### config.mk
export PLATFORM = asap7
export DESIGN_NAME = multicycle_control
export DESIGN_NICKNAME = d
export VERILOG_FILES = /design/src/rtl/multicycle_control_pkg.sv /design/src/rtl/mem_wait_timer.sv /design/src/rtl/multicycle_control.sv
export SDC_FILE = /design/constraint.sdc
export NUM_CORES = 1
export LEC_CHECK = 0
export BUFFER_PORTS_ARGS = -buffer_cell BUFx2_ASAP7_75t_R
export CORE_UTILIZATION = 25
export CORNER = TC
export CTS_BUF_LIST = BUFx4_ASAP7_75t_R BUFx8_ASAP7_75t_R
export DETAILED_ROUTE_END_ITERATION = 7
export PLACE_DENSITY = 0.54
export SKIP_CTS_REPAIR_TIMING = 1
export SLEW_MARGIN = 15
export SYNTH_ARGS = -nofsm -noshare
export SYNTH_HDL_FRONTEND = slang
export SYNTH_SLANG_ARGS = --single-unit
### constraint.sdc
# times in ps, capacitances in fF
create_clock -name clock -period 405 [get_ports clock]
set_clock_uncertainty 10 [all_clocks]
set_input_delay 81 -clock clock [delete_from_list [all_inputs] [get_ports clock]]
set_output_delay 81 -clock clock [all_outputs]
set_load 5 [all_outputs]
### src/rtl/multicycle_control_pkg.sv
// Shared encodings for the multi-cycle MIPS control unit: opcodes, ALU op
// codes, FSM state encoding and the per-state control word.
package multicycle_control_pkg;

  localparam logic [5:0] OP_R    = 6'h00;
  localparam logic [5:0] OP_J    = 6'h02;
  localparam logic [5:0] OP_BEQ  = 6'h04;
  localparam logic [5:0] OP_BNE  = 6'h05;
  localparam logic [5:0] OP_ADDI = 6'h08;
  localparam logic [5:0] OP_ANDI = 6'h0C;
  localparam logic [5:0] OP_ORI  = 6'h0D;
  localparam logic [5:0] OP_LW   = 6'h23;
  localparam logic [5:0] OP_SW   = 6'h2B;

  localparam logic [3:0] ALU_AND   = 4'b0000;
  localparam logic [3:0] ALU_OR    = 4'b0001;
  localparam logic [3:0] ALU_ADD   = 4'b0010;
  localparam logic [3:0] ALU_SUB   = 4'b0110;
  localparam logic [3:0] ALU_FUNCT = 4'b1111;

  typedef enum logic [3:0] {
    S_FETCH, S_DECODE, S_ADDR, S_MEM_RD, S_MEM_WR, S_WB_MEM, S_EXEC_R,
    S_WB_R, S_EXEC_I, S_WB_I, S_BRANCH, S_JUMP, S_HALT, S_ERROR
  } state_t;

  typedef struct packed {
    logic       pcwrite;
    logic       pcwrite_cond;
    logic       invertzero;
    logic       iord;
    logic       memread;
    logic       memwrite;
    logic       regdst;
    logic       memtoreg;
    logic       regwrite;
    logic       alusrc_a;
    logic [1:0] alusrc_b;
    logic [3:0] aluop;
    logic       rtype;
    logic [1:0] pcsource;
    logic       halted;
    logic       error;
  } ctrl_t;

  function automatic state_t decode_next(input logic [31:0] ir);
    if (ir == 32'h0) return S_HALT;
    case (ir[31:26])
      OP_R:                     return S_EXEC_R;
      OP_LW, OP_SW:             return S_ADDR;
      OP_ADDI, OP_ANDI, OP_ORI: return S_EXEC_I;
      OP_BEQ, OP_BNE:           return S_BRANCH;
      OP_J:                     return S_JUMP;
      default:                  return S_ERROR;
    endcase
  endfunction

  // Moore control word; FETCH's irwrite/pcwrite are gated on mem_ready in the top.
  function automatic ctrl_t state_ctrl(input state_t s, input logic [5:0] op);
    ctrl_t c;
    c = '0;
    case (s)
      S_FETCH:  begin c.memread = 1'b1; c.alusrc_b = 2'b01; c.aluop = ALU_ADD; end
      S_DECODE: begin c.alusrc_b = 2'b11; c.aluop = ALU_ADD; end
      S_ADDR:   begin c.alusrc_a = 1'b1; c.alusrc_b = 2'b10; c.aluop = ALU_ADD; end
      S_MEM_RD: begin c.iord = 1'b1; c.memread = 1'b1; end
      S_MEM_WR: begin c.iord = 1'b1; c.memwrite = 1'b1; end
      S_WB_MEM: begin c.regwrite = 1'b1; c.memtoreg = 1'b1; end
      S_EXEC_R: begin c.alusrc_a = 1'b1; c.aluop = ALU_FUNCT; c.rtype = 1'b1; end
      S_WB_R:   begin c.regwrite = 1'b1; c.regdst = 1'b1; end
      S_EXEC_I: begin
        c.alusrc_b = 2'b10;
        c.aluop = (op == OP_ANDI) ? ALU_AND : (op == OP_ORI) ? ALU_OR : ALU_ADD;
      end
      S_WB_I:   c.regwrite = 1'b1;
      S_BRANCH: begin
        c.alusrc_a = 1'b1; c.aluop = ALU_SUB; c.pcwrite_cond = 1'b1;
        c.pcsource = 2'b01; c.invertzero = (op == OP_BNE);
      end
      S_JUMP:   begin c.pcwrite = 1'b1; c.pcsource = 2'b10; end
      S_HALT:   c.halted = 1'b1;
      S_ERROR:  c.error = 1'b1;
      default:  ;
    endcase
    return c;
  endfunction

endpackage

### src/rtl/mem_wait_timer.sv
// Counts cycles spent waiting on mem_ready; timeout flags the last allowed cycle.
module mem_wait_timer #(
  parameter int LIMIT = 16,
  localparam int W = $clog2(LIMIT + 1)
) (
  input  logic clock,
  input  logic clear,
  input  logic enable,
  output logic timeout
);
  logic [W-1:0] cnt;

  always_ff @(posedge clock) begin
    if (clear)                  cnt <= '0;
    else if (enable && !timeout) cnt <= cnt + 1'b1;
  end

  // The LIMIT-th consecutive wait cycle is the last chance for mem_ready.
  assign timeout = (cnt == W'(LIMIT - 1));
endmodule

### src/rtl/multicycle_control.sv
// Multi-cycle MIPS control FSM with memory handshake/timeout, halt, sticky
// error and a retired-instruction counter.
module multicycle_control
  import multicycle_control_pkg::*;
#(
  parameter int ALUOP_W     = 4,
  parameter int CNT_W       = 32,
  parameter int MEM_TIMEOUT = 16
) (
  input  logic               clock,
  input  logic               reset,
  input  logic [31:0]        instruction,
  input  logic               zero,
  input  logic               mem_ready,
  output logic               pcwrite,
  output logic               pcwrite_cond,
  output logic               invertzero,
  output logic               iord,
  output logic               memread,
  output logic               memwrite,
  output logic               irwrite,
  output logic               regdst,
  output logic               memtoreg,
  output logic               regwrite,
  output logic               alusrc_a,
  output logic [1:0]         alusrc_b,
  output logic [ALUOP_W-1:0] aluop,
  output logic               rtype,
  output logic [1:0]         pcsource,
  output logic               halted,
  output logic               error,
  output logic [CNT_W-1:0]   retired
);
  state_t state, nxt;
  ctrl_t  ctrl;
  logic   in_wait, timeout, retire;

  // zero is consumed by the datapath's conditional PC-write gate, not here.
  logic unused_zero;
  assign unused_zero = zero;

  assign in_wait = (state == S_FETCH) || (state == S_MEM_RD) || (state == S_MEM_WR);

  mem_wait_timer #(.LIMIT(MEM_TIMEOUT)) u_timer (
    .clock   (clock),
    .clear   (reset || !in_wait || (nxt != state)),
    .enable  (in_wait && !mem_ready),
    .timeout (timeout)
  );

  always_comb begin
    nxt = state;
    case (state)
      S_FETCH:  if (mem_ready) nxt = S_DECODE; else if (timeout) nxt = S_ERROR;
      S_DECODE: nxt = decode_next(instruction);
      S_ADDR:   nxt = (instruction[31:26] == OP_LW) ? S_MEM_RD : S_MEM_WR;
      S_MEM_RD: if (mem_ready) nxt = S_WB_MEM; else if (timeout) nxt = S_ERROR;
      S_MEM_WR: if (mem_ready) nxt = S_FETCH;  else if (timeout) nxt = S_ERROR;
      S_EXEC_R: nxt = S_WB_R;
      S_EXEC_I: nxt = S_WB_I;
      S_WB_MEM, S_WB_R, S_WB_I, S_BRANCH, S_JUMP: nxt = S_FETCH;
      default:  nxt = state;
    endcase
  end

  assign retire = (state == S_WB_MEM) || (state == S_WB_R) || (state == S_WB_I) ||
                  (state == S_BRANCH) || (state == S_JUMP) ||
                  ((state == S_MEM_WR) && mem_ready);

  // Control word is registered from the next state so outputs stay Moore.
  always_ff @(posedge clock) begin
    if (reset) begin
      state   <= S_FETCH;
      ctrl    <= state_ctrl(S_FETCH, 6'h0);
      retired <= '0;
    end else begin
      state <= nxt;
      ctrl  <= state_ctrl(nxt, instruction[31:26]);
      if (retire) retired <= retired + 1'b1;
    end
  end

  assign irwrite      = (state == S_FETCH) && mem_ready;
  assign pcwrite      = ctrl.pcwrite || irwrite;
  assign pcwrite_cond = ctrl.pcwrite_cond;
  assign invertzero   = ctrl.invertzero;
  assign iord         = ctrl.iord;
  assign memread      = ctrl.memread;
  assign memwrite     = ctrl.memwrite;
  assign regdst       = ctrl.regdst;
  assign memtoreg     = ctrl.memtoreg;
  assign regwrite     = ctrl.regwrite;
  assign alusrc_a     = ctrl.alusrc_a;
  assign alusrc_b     = ctrl.alusrc_b;
  assign aluop        = ALUOP_W'(ctrl.aluop);
  assign rtype        = ctrl.rtype;
  assign pcsource     = ctrl.pcsource;
  assign halted       = ctrl.halted;
  assign error        = ctrl.error;
endmodule
==> metrics.md, run 1 <==
| Metric | Value |
|---|---|
| Setup violators final | 0 |
| Antenna diodes | 0 |
| Cell taking the most area after synthesis | DFFHQNx1 |
| Final period util | 0.929 |
| Worst-Margin Slew | 78.1 ps |
| CTS Buf Count | 9 |
| CTS Root Cell | BUFx4 |
| Wl on M2 | 414 µm |
| M3 wire len | 447 µm |
| Area after DPL | 56.4 µm² |
| Fin. Hold Viols | 0 |
| Static Leakage | 53.4 nW |
| DRT antenna net count | 0 |
| Synthesized area per cell | 0.124 µm² |
| Area share of the largest cell type after synthesis | 0.380 |
| Post-DP HPWL | 785 µm |
| # rows | 50 |
| WHS Path Cells | 2 |
| Reg2Reg Depth | 7 |
| Max Clock Freq | 2.66 GHz |
| Setup Crit Path Kind | register to register |
| RSZ-0062 raised after global routing | no |
| Routed len/inst | 1.71 µm |
| Hold Crit Start | reset |
| Critical Path AT | 415 ps |
| # nets final | 509 |
| Via Count | 3480 |
| Clock Pin Slew Worst Setup and Hold Paths | 19 ps |
| HP Class | input port to register |
| Most used cell, CP | OR5x1 |
| Port-buffer cells | 88 |
| # fillers | 886 |
| CP startpoint | retired[6] |
| Syn Nets | 421 |
| PD cells | 9490 mW/mm² |
| Die height | 15.8 µm |
| All-layer global routing usage | 0.0483 |
| Area delta synth->final | 21.2% |
| M4 WL | 84 µm |
| CTS tree | done |
| Outcome | complete, no violations |
| Max-slew headroom | 0.756 |
| R2R Path Start | retired[6] |
| Largest net degree at the start of global routing | 35 |
| Vias in the first global route | 3468 |
| Primary FF master, synth | DFFHQNx1 |
| DR vias/cell | 6.04 |
| Ports | 90 |
| Slowest stage delay, CP | 72 ps |
| Register area share after synthesis | 0.380 |
| Synth area leaders | DFFHQNx1, INVx1, XNOR2x2 |
| Cells along the critical path | OR4x1, OR2x2, OR3x1, OR5x1, OR5x1, OAI21x1, AND3x2 |
| Die Wd | 15.8 µm |
| First-pass GRT wire length | 1.55 mm |
| Iteration-0 DRC Markers | 73 |
| Longest Clk Path Bufs | 2 |
| Min Tclk post-route | 376 ps |
| Total wire length | 984 µm |
| Total congestion overflow | 0 |
| CP endpoint kind | register |
| Setup TNS | 0 ps |
| Total core area | 186 µm² |
| Worst endpoint required time | 443 ps |
| Reg2Reg Setup Slack | 29 ps |
| Initial Util | 0.256 |
| H-tree depth | 3 |
| DRC Markers | 0 |
| Syn Inst Count | 385 |
| Max_cap viols | 0 |
| Synth cell types | 31 |
| Clock Sinks | 62 |
| CP max-delay cell | OR5x1 |
| Asr flop ratio synth | 0 |
| Crit path launch type | register |
| Count leader, synth | INVx1 |
| Crit-path max FO | 5 |
| VDD IR-drop max | 2.59 mV |
| Most frequent cells after synthesis | INVx1, DFFHQNx1, AND3x1 |
| DR pass1 iterations | 4 |
| Critical R2R Capture | retired[27] |
| Yosys warns | 1 |
| Share of cells above drive strength 1 | 0.393 |
| Worst skew pair latency | 61 ps |
| Slew Limit Fails | 0 |
| Die area | 250 µm² |
| Design Area, Final | 57.7 µm² |
| Mapped cell area | 47.6 µm² |
| Hold endpoint | retired[20] |
| Flops & latches, synth | 62 |
| GP Congestion | 0.545 |
[metal layers]
layer / GRT usage / vias up / share of wire
M5: 0.0202 / 0 / 0.038
M1: - / 1461 / -
M3: 0.0921 / 156 / 0.45
M2: 0.104 / 1818 / 0.42
M7: 0 / - / 0
M6: 0 / 0 / 0
M4: 0.0200 / 45 / 0.085
[cell type report]
| cell class | count | area, µm² | area share |
|---|---|---|---|
| clock inverter | 2 | 0.131 | 0.00227 |
| multi-input combinational | 229 | 24.6 | 0.426 |
| timing repair buffer | 103 | 7.79 | 0.135 |
| sequential | 62 | 18.1 | 0.313 |
| inverter | 68 | 2.97 | 0.0515 |
| tap | 100 | 2.92 | 0.0505 |
| clock buffer | 12 | 1.22 | 0.0212 |
[flip-flops by register name, summed over array words and instances, names as in the netlist]
signal	cells
rtype	1
ctrl	1
pcsource	2
alusrc_b	2
error	1
retired	32
memtoreg	1
state	4
invertzero	1
regdst	1
memwrite	1
alusrc_a	1
iord	1
aluop	4
u_timer.cnt	5
pcwrite_cond	1
halted	1
memread	1
regwrite	1
[layout by cell type (no fill, tap or decap), types with 14 or more instances in the layout]
cell type	count
XNOR2x2	17
BUFx3	14
AND3x1	31
OAI21x1	14
OR4x1	23
DFFHQNx1	62
OR3x1	25
INVx1	68
BUFx2	88
AND2x2	25
[critical path: cells and delay by family (launching register included)]
kind	cells	cell delay, ps
compound gates	1	19
flops	1	64
simple gates	6	270
[how the worst max path moves through the flow]
stage | endpoint | cells past startpoint | slack [ps]
global route | retired[27] | 7 | 17
floorplan | retired[27] | 8 | 23
CTS | retired[27] | 7 | 27
detailed placement | iord | 8 | 15
global placement | iord | 8 | 17
finish | retired[27] | 7 | 29
[power by group]
part	switching (mW)	internal [mW]	leakage [nW]	total, mW
logic	0.121	0.0884	38.2	0.209
clock network	0.0619	0.0544	1.56	0.116
registers	0.00981	0.212	13.6	0.222
total	0.193	0.355	53.4	0.548
[through the flow]
step | setup WS, ps | utilization | hold WS, ps | total power [mW] | cells
5_1_grt | 16.7 | 0.310 | 41.4 | 0.568 | 576
3_5_place_dp | 14.9 | 0.303 | 47.3 | 0.440 | 562
6_report | 28.7 | 0.310 | 41.7 | 0.548 | 576
4_1_cts | 27.4 | 0.310 | 40.9 | 0.552 | 576
2_1_floorplan | 23.5 | - | 44.8 | 0.401 | 385
3_3_place_gp | 17.2 | 0.303 | 47.0 | 0.439 | 562
[kinds of logic after synthesis]
kind of cell	synth area share
flip-flops	0.380
buffers and inverters	0.104
XOR/XNOR	0.0643
AO/OA/AOI/OAI	0.137
AND/OR/NAND/NOR	0.315
Power figures use the tool's default switching activity.
==> run 2: changes to the inputs <==
CORE_UTILIZATION = 56   (was 25)
PLACE_DENSITY = 0.93   (was 0.54)
==> metrics.md, run 2 (synthesis gave the netlist of run 1 again) <==
| Metric | Value |
|---|---|
| Largest net degree at the start of global routing | 27 (-23%) |
| Slowest stage delay, CP | 72 ps (about the same) |
| Initial Util | 0.582 (+0.326) |
| Setup TNS | 0 ps (unchanged) |
| Via Count | 3577 (+2.8%) |
| Routed len/inst | 1.60 µm (-6.1%) |
| Crit path launch type | register |
| Wl on M2 | 306 µm (-26%) |
| Critical R2R Capture | retired[27] |
| Die Wd | 11.2 µm (-29%) |
| Total wire length | 869 µm (-12%) |
| Most flops, register | retired |
| Seq pwr share | 0.398 (-0.007) |
| RSZ-0062 raised after global routing | no |
| Most common cell after layout, fill and taps aside | BUFx2 |
| Setup violators final | 0 (unchanged) |
| Worst endpoint required time | 442 ps (about the same) |
| HP Class | input port to register |
| Outcome | complete, no violations |
| Die area | 126 µm² (-50%) |
| Post-DP HPWL | 689 µm (-12%) |
| Fin. Hold Viols | 0 (unchanged) |
| Combinational Power Share | 0.366 (-0.017) |
| Largest register FFs | 32 (unchanged) |
| Clock share of power | 0.236 (+0.024) |
| Total core area | 81.8 µm² (-56%) |
| DR vias/cell | 6.60 (+9.2%) |
| Die height | 11.2 µm (-29%) |
| Min Tclk post-route | 384 ps (+7.49 ps) |
| DRT antenna net count | 0 (unchanged) |
| CTS Buf Count | 9 (unchanged) |
| Crit path capture | retired[27] |
| Reg2Reg Depth | 7 (unchanged) |
| VDD IR-drop max | 2.81 mV (+8.4%) |
| Vias in the first global route | 3454 (-0.40%) |
| CP endpoint kind | register |
| H-tree depth | 3 (unchanged) |
| Net Sw Power | 0.192 mW (-0.37%) |
| Critical Path AT | 421 ps (+6 ps) |
| # nets final | 507 (-0.39%) |
| Ports | 90 (unchanged) |
| R2R Path Start | retired[7] |
| Max_cap viols | 0 (unchanged) |
| Iteration-0 DRC Markers | 145 (+99%) |
| Pre-CTS setup slack | 19.8 ps (+4.98 ps) |
| Final period util | 0.948 (+0.0185) |
| Top delay family on crit path | simple AND/OR/NAND/NOR gates |
| M3 wire len | 413 µm (-7.6%) |
| First-pass GRT wire length | 1.44 mm (-7.3%) |
| Setup Crit Path Kind | register to register |
| Design Power | 0.556 mW (+1.5%) |
| Int Pwr | 0.364 mW (+2.5%) |
| Critical Path Stages | 7 (unchanged) |
| Total congestion overflow | 0 (unchanged) |
| Max-slew headroom | 0.708 (-0.0482) |
| Port-buffer cells | 88 (unchanged) |
| GP Congestion | 0.564 (+3.5%) |
| CP startpoint | retired[7] |
| Worst skew pair latency | 61 ps (about the same) |
| All-layer global routing usage | 0.0866 (+0.0383) |
| Worst-Margin Slew | 93.5 ps (+15.4 ps) |
| # rows | 33 (-34%) |
| Area delta synth->final | 19.3% |
| Finished Core Util | 0.695 (+0.384) |
| Largest registers | retired x32, u_timer.cnt x5 |
| CP max-delay cell | OR5x1 |
| Critical path buffers and inverters | 0 (unchanged) |
| DR pass1 iterations | 4 (unchanged) |
| Switching part of the total | 0.346 (-0.00642) |
| PD cells | 9780 mW/mm² (+3.1%) |
| M4 WL | 112 µm (+33%) |
| # fillers | 403 (-55%) |
| Setup ws final | 21.2 ps (-7.49 ps) |
| Clock Sinks | 62 (unchanged) |
| Slew Limit Fails | 0 (unchanged) |
| Crit-path max FO | 5 (unchanged) |
| Clock Pin Slew Worst Setup and Hold Paths | 21 ps (+2 ps) |
| Max Clock Freq | 2.61 GHz (-2.0%) |
| CTS tree | done |
| DRC Markers | 0 (unchanged) |
| Antenna diodes | 0 (unchanged) |
| Most frequent cells in the layout | BUFx2, INVx1, DFFHQNx1 |
| Most used cell, CP | OR5x1 |
| Cells along the critical path | OR4x1, OR2x2, OR3x1, OR5x1, OR5x1, OAI21x1, AND3x2 |
| CTS Root Cell | BUFx4 |
| Reg2Reg Setup Slack | 21 ps (-7 ps) |
| Static Leakage | 53.6 nW (+0.32%) |
| Share of cells above drive strength 1 | 0.393 (unchanged) |
| Longest Clk Path Bufs | 2 (unchanged) |
==> run 2: worst min-delay path by stage <==
stage,start,to,slack [ps],cells past startpoint
6_report,reset,state[3],41,2
5_1_grt,reset,state[3],40,2
4_1_cts,reset,state[3],41,2
3_5_place_dp,retired[7],retired[7],48,1
3_3_place_gp,retired[7],retired[7],46,1
2_1_floorplan,retired[7],retired[7],45,1
==> run 2: layout make-up <==
| cell class | count | area [µm²] | area share |
|---|---|---|---|
| Tap cell | 66 | 1.92 | 0.0339 |
| Clock buffer | 13 | 1.47 | 0.0259 |
| Timing Repair Buffer | 101 | 7.55 | 0.133 |
| Clock inverter | 3 | 0.219 | 0.00385 |
| Sequential cell | 62 | 18.1 | 0.318 |
| Inverter | 68 | 2.97 | 0.0523 |
| Multi-Input combinational cell | 229 | 24.6 | 0.433 |
==> run 2: power by group through the flow <==
stage / combinational [mW] / clock (mW) / sequential [mW]
detailed placement: 0.202 / 0 / 0.229
global route: 0.212 / 0.139 / 0.222
CTS: 0.203 / 0.133 / 0.221
finish: 0.203 / 0.131 / 0.221
floorplan: 0.171 / 0 / 0.230
global placement: 0.201 / 0 / 0.228
==> run 2: metrics by stage <==
stage	instance area (µm²)	hold WS (ps)	cells
floorplan	47.6	44.8	385
global placement	55.1	46.4	526
detailed placement	55.1	47.9	526
CTS	56.8	41.0	542
global route	56.8	40.2	542
finish	56.8	41.2	542
==> run 2: worst reg2reg max path: cells and delay by family, from the launching register on <==
family | cells | stage delay [ps]
simple gates | 6 | 279
flops | 1 | 62
compound gates | 1 | 20
==> run 2: routing by layer <==
metal | vias to the layer above | part of all wire | track usage
M6 | 0 | 0 | 0
M3 | 241 | 0.48 | 0.170
M5 | 0 | 0.041 | 0.0352
M2 | 1826 | 0.35 | 0.179
M7 | - | 0 | 0
M1 | 1459 | - | -
M4 | 51 | 0.13 | 0.0400
==> run 3: changes to the inputs <==
CORE_UTILIZATION = 55   (was 56)
CTS_BUF_LIST = BUFx8_ASAP7_75t_R BUFx16f_ASAP7_75t_R   (was BUFx4_ASAP7_75t_R BUFx8_ASAP7_75t_R)
PLACE_DENSITY = 0.82   (was 0.93)
==> metrics.md, run 3 (synthesis gave the netlist of run 1 again) <==
| Metric | Value |
|---|---|
| Outcome | complete, no violations |
| Min Tclk post-route | 380 ps (-4.27 ps) |
| HP Class | input port to register |
| Setup Crit Path Kind | register to register |
| Die area | 128 µm² (+1.5%) |
| Die Wd | 11.3 µm (+0.75%) |
| # fillers | 463 (+15%) |
| Clock Sinks | 62 (unchanged) |
| Total congestion overflow | 0 (unchanged) |
| Static Leakage | 55.1 nW (+2.8%) |
| DRT antenna net count | 0 (unchanged) |
| Design Power | 0.600 mW (+7.9%) |
| Ports | 90 (unchanged) |
| Routed len/inst | 1.60 µm (-0.46%) |
| Reg2Reg Setup Slack | 25 ps (+4 ps) |
| Setup ws final | 25.5 ps (+4.27 ps) |
| Crit-path max FO | 5 (unchanged) |
| Final period util | 0.937 (-0.0106) |
| Worst endpoint required time | 435 ps (-8 ps) |
| Initial Util | 0.562 (-0.0204) |
| Port-buffer cells | 88 (unchanged) |
| DR vias/cell | 6.44 (-2.4%) |
| Total wire length | 873 µm (+0.46%) |
| M4 WL | 98 µm (-13%) |
| # nets final | 510 (+0.59%) |
| Vias in the first global route | 3470 (+0.46%) |
| Crit path launch type | register |
| Antenna diodes | 0 (unchanged) |
| Most frequent cells in the layout | BUFx2, INVx1, DFFHQNx1 |
| Hold Crit Start | reset |
| PD cells | 10400 mW/mm² (+6.1%) |
| CP endpoint kind | register |
| Max-slew headroom | 0.771 (+0.0634) |
| Longest Clk Path Bufs | 2 (unchanged) |
| Largest register FFs | 32 (unchanged) |
| Setup violators final | 0 (unchanged) |
| Most flops, register | retired |
| Max_cap viols | 0 (unchanged) |
| Area after DPL | 55.4 µm² (+0.58%) |
| Worst-Margin Slew | 73.2 ps (-20.3 ps) |
| CTS tree | done |
| Critical Path AT | 409 ps (-12 ps) |
| CTS Root Cell | BUFx8 |
| Worst skew pair latency | 52 ps (-9 ps) |
| M3 wire len | 425 µm (+2.9%) |
| Die height | 11.3 µm (+0.75%) |
| Total core area | 84.8 µm² (+3.6%) |
| RSZ-0062 raised after global routing | no |
| Max Clock Freq | 2.63 GHz (+1.1%) |
| Most common cell after layout, fill and taps aside | BUFx2 |
| Clock Pin Slew Worst Setup and Hold Paths | 15 ps (-7 ps) |
| Post-DP HPWL | 700 µm (+1.6%) |
| Fin. Hold Viols | 0 (unchanged) |
| Largest registers | retired x32, u_timer.cnt x5 |
| Slew Limit Fails | 0 (unchanged) |
| Iteration-0 DRC Markers | 112 (-23%) |
| Largest net degree at the start of global routing | 20 (-26%) |
| DR pass1 iterations | 4 (unchanged) |
| Pre-CTS setup slack | 22.2 ps (+2.39 ps) |
| H-tree depth | 3 (unchanged) |
| Wl on M2 | 302 µm (-1.3%) |
| R2R Path Start | retired[9] |
| VDD IR-drop max | 3.60 mV (+28%) |
| First-pass GRT wire length | 1.45 mm (+0.83%) |
| Design Area, Final | 57.8 µm² (+1.7%) |
| # rows | 34 (+3.0%) |
| CTS Buf Count | 9 (unchanged) |
| GP Congestion | 0.562 (-0.37%) |
| All-layer global routing usage | 0.0869 (+0.000300) |
| Area delta synth->final | 21.3% |
| Setup TNS | 0 ps (unchanged) |
| Via Count | 3524 (-1.5%) |
| CP startpoint | retired[9] |
| DRC Markers | 0 (unchanged) |
| Share of cells above drive strength 1 | 0.392 (about the same) |
[run 3: final cells by class]
cell class / count / area [µm²] / area share
repair buffers: 104 / 7.81 / 0.135
clock inverters: 5 / 0.262 / 0.00454
well taps: 68 / 1.98 / 0.0343
clock buffers: 11 / 2.07 / 0.0358
multi-input cells: 229 / 24.6 / 0.426
inverters: 68 / 2.97 / 0.0515
flip-flops and latches: 62 / 18.1 / 0.313
[run 3: worst paths after layout]
check | endpoint | cells past startpoint
hold reg to reg | u_timer.cnt[3] | 2
setup reg to reg | retired[27] | 7
hold / removal | retired[20] | 2
setup / recovery | retired[27] | 7
[run 3: power breakdown]
group	internal (mW)	total (mW)	leakage [nW]	switching (mW)
clock network	0.103	0.170	3.10	0.0672
registers	0.214	0.223	13.6	0.00886
logic	0.0870	0.207	38.3	0.120
total	0.404	0.600	55.1	0.196
[run 3: routing by layer]
layer / track usage / part of all wire / vias to the layer above
M3: 0.175 / 0.49 / 213
M7: 0 / 0 / -
M4: 0.0392 / 0.11 / 51
M5: 0.0356 / 0.052 / 0
M1: - / - / 1466
M6: 0 / 0 / 0
M2: 0.176 / 0.35 / 1794
[run 3: per-stage QoR]
stage	cells	hold WS [ps]	util
after floorplan	385	44.8	-
after global placement	531	56.2	0.654
after detailed placement	531	56.9	0.654
after CTS	547	51.7	0.682
after global routing	547	52.6	0.682
final	547	52.0	0.682
[run 3: critical path, stage by stage (launching register included)]
cell and delay, ps:
DFFHQNx1 62, OR4x1 45, OR2x2 26, OR3x1 39
OR5x1 62, OR5x1 73, OAI21x1 19, AND3x2 29
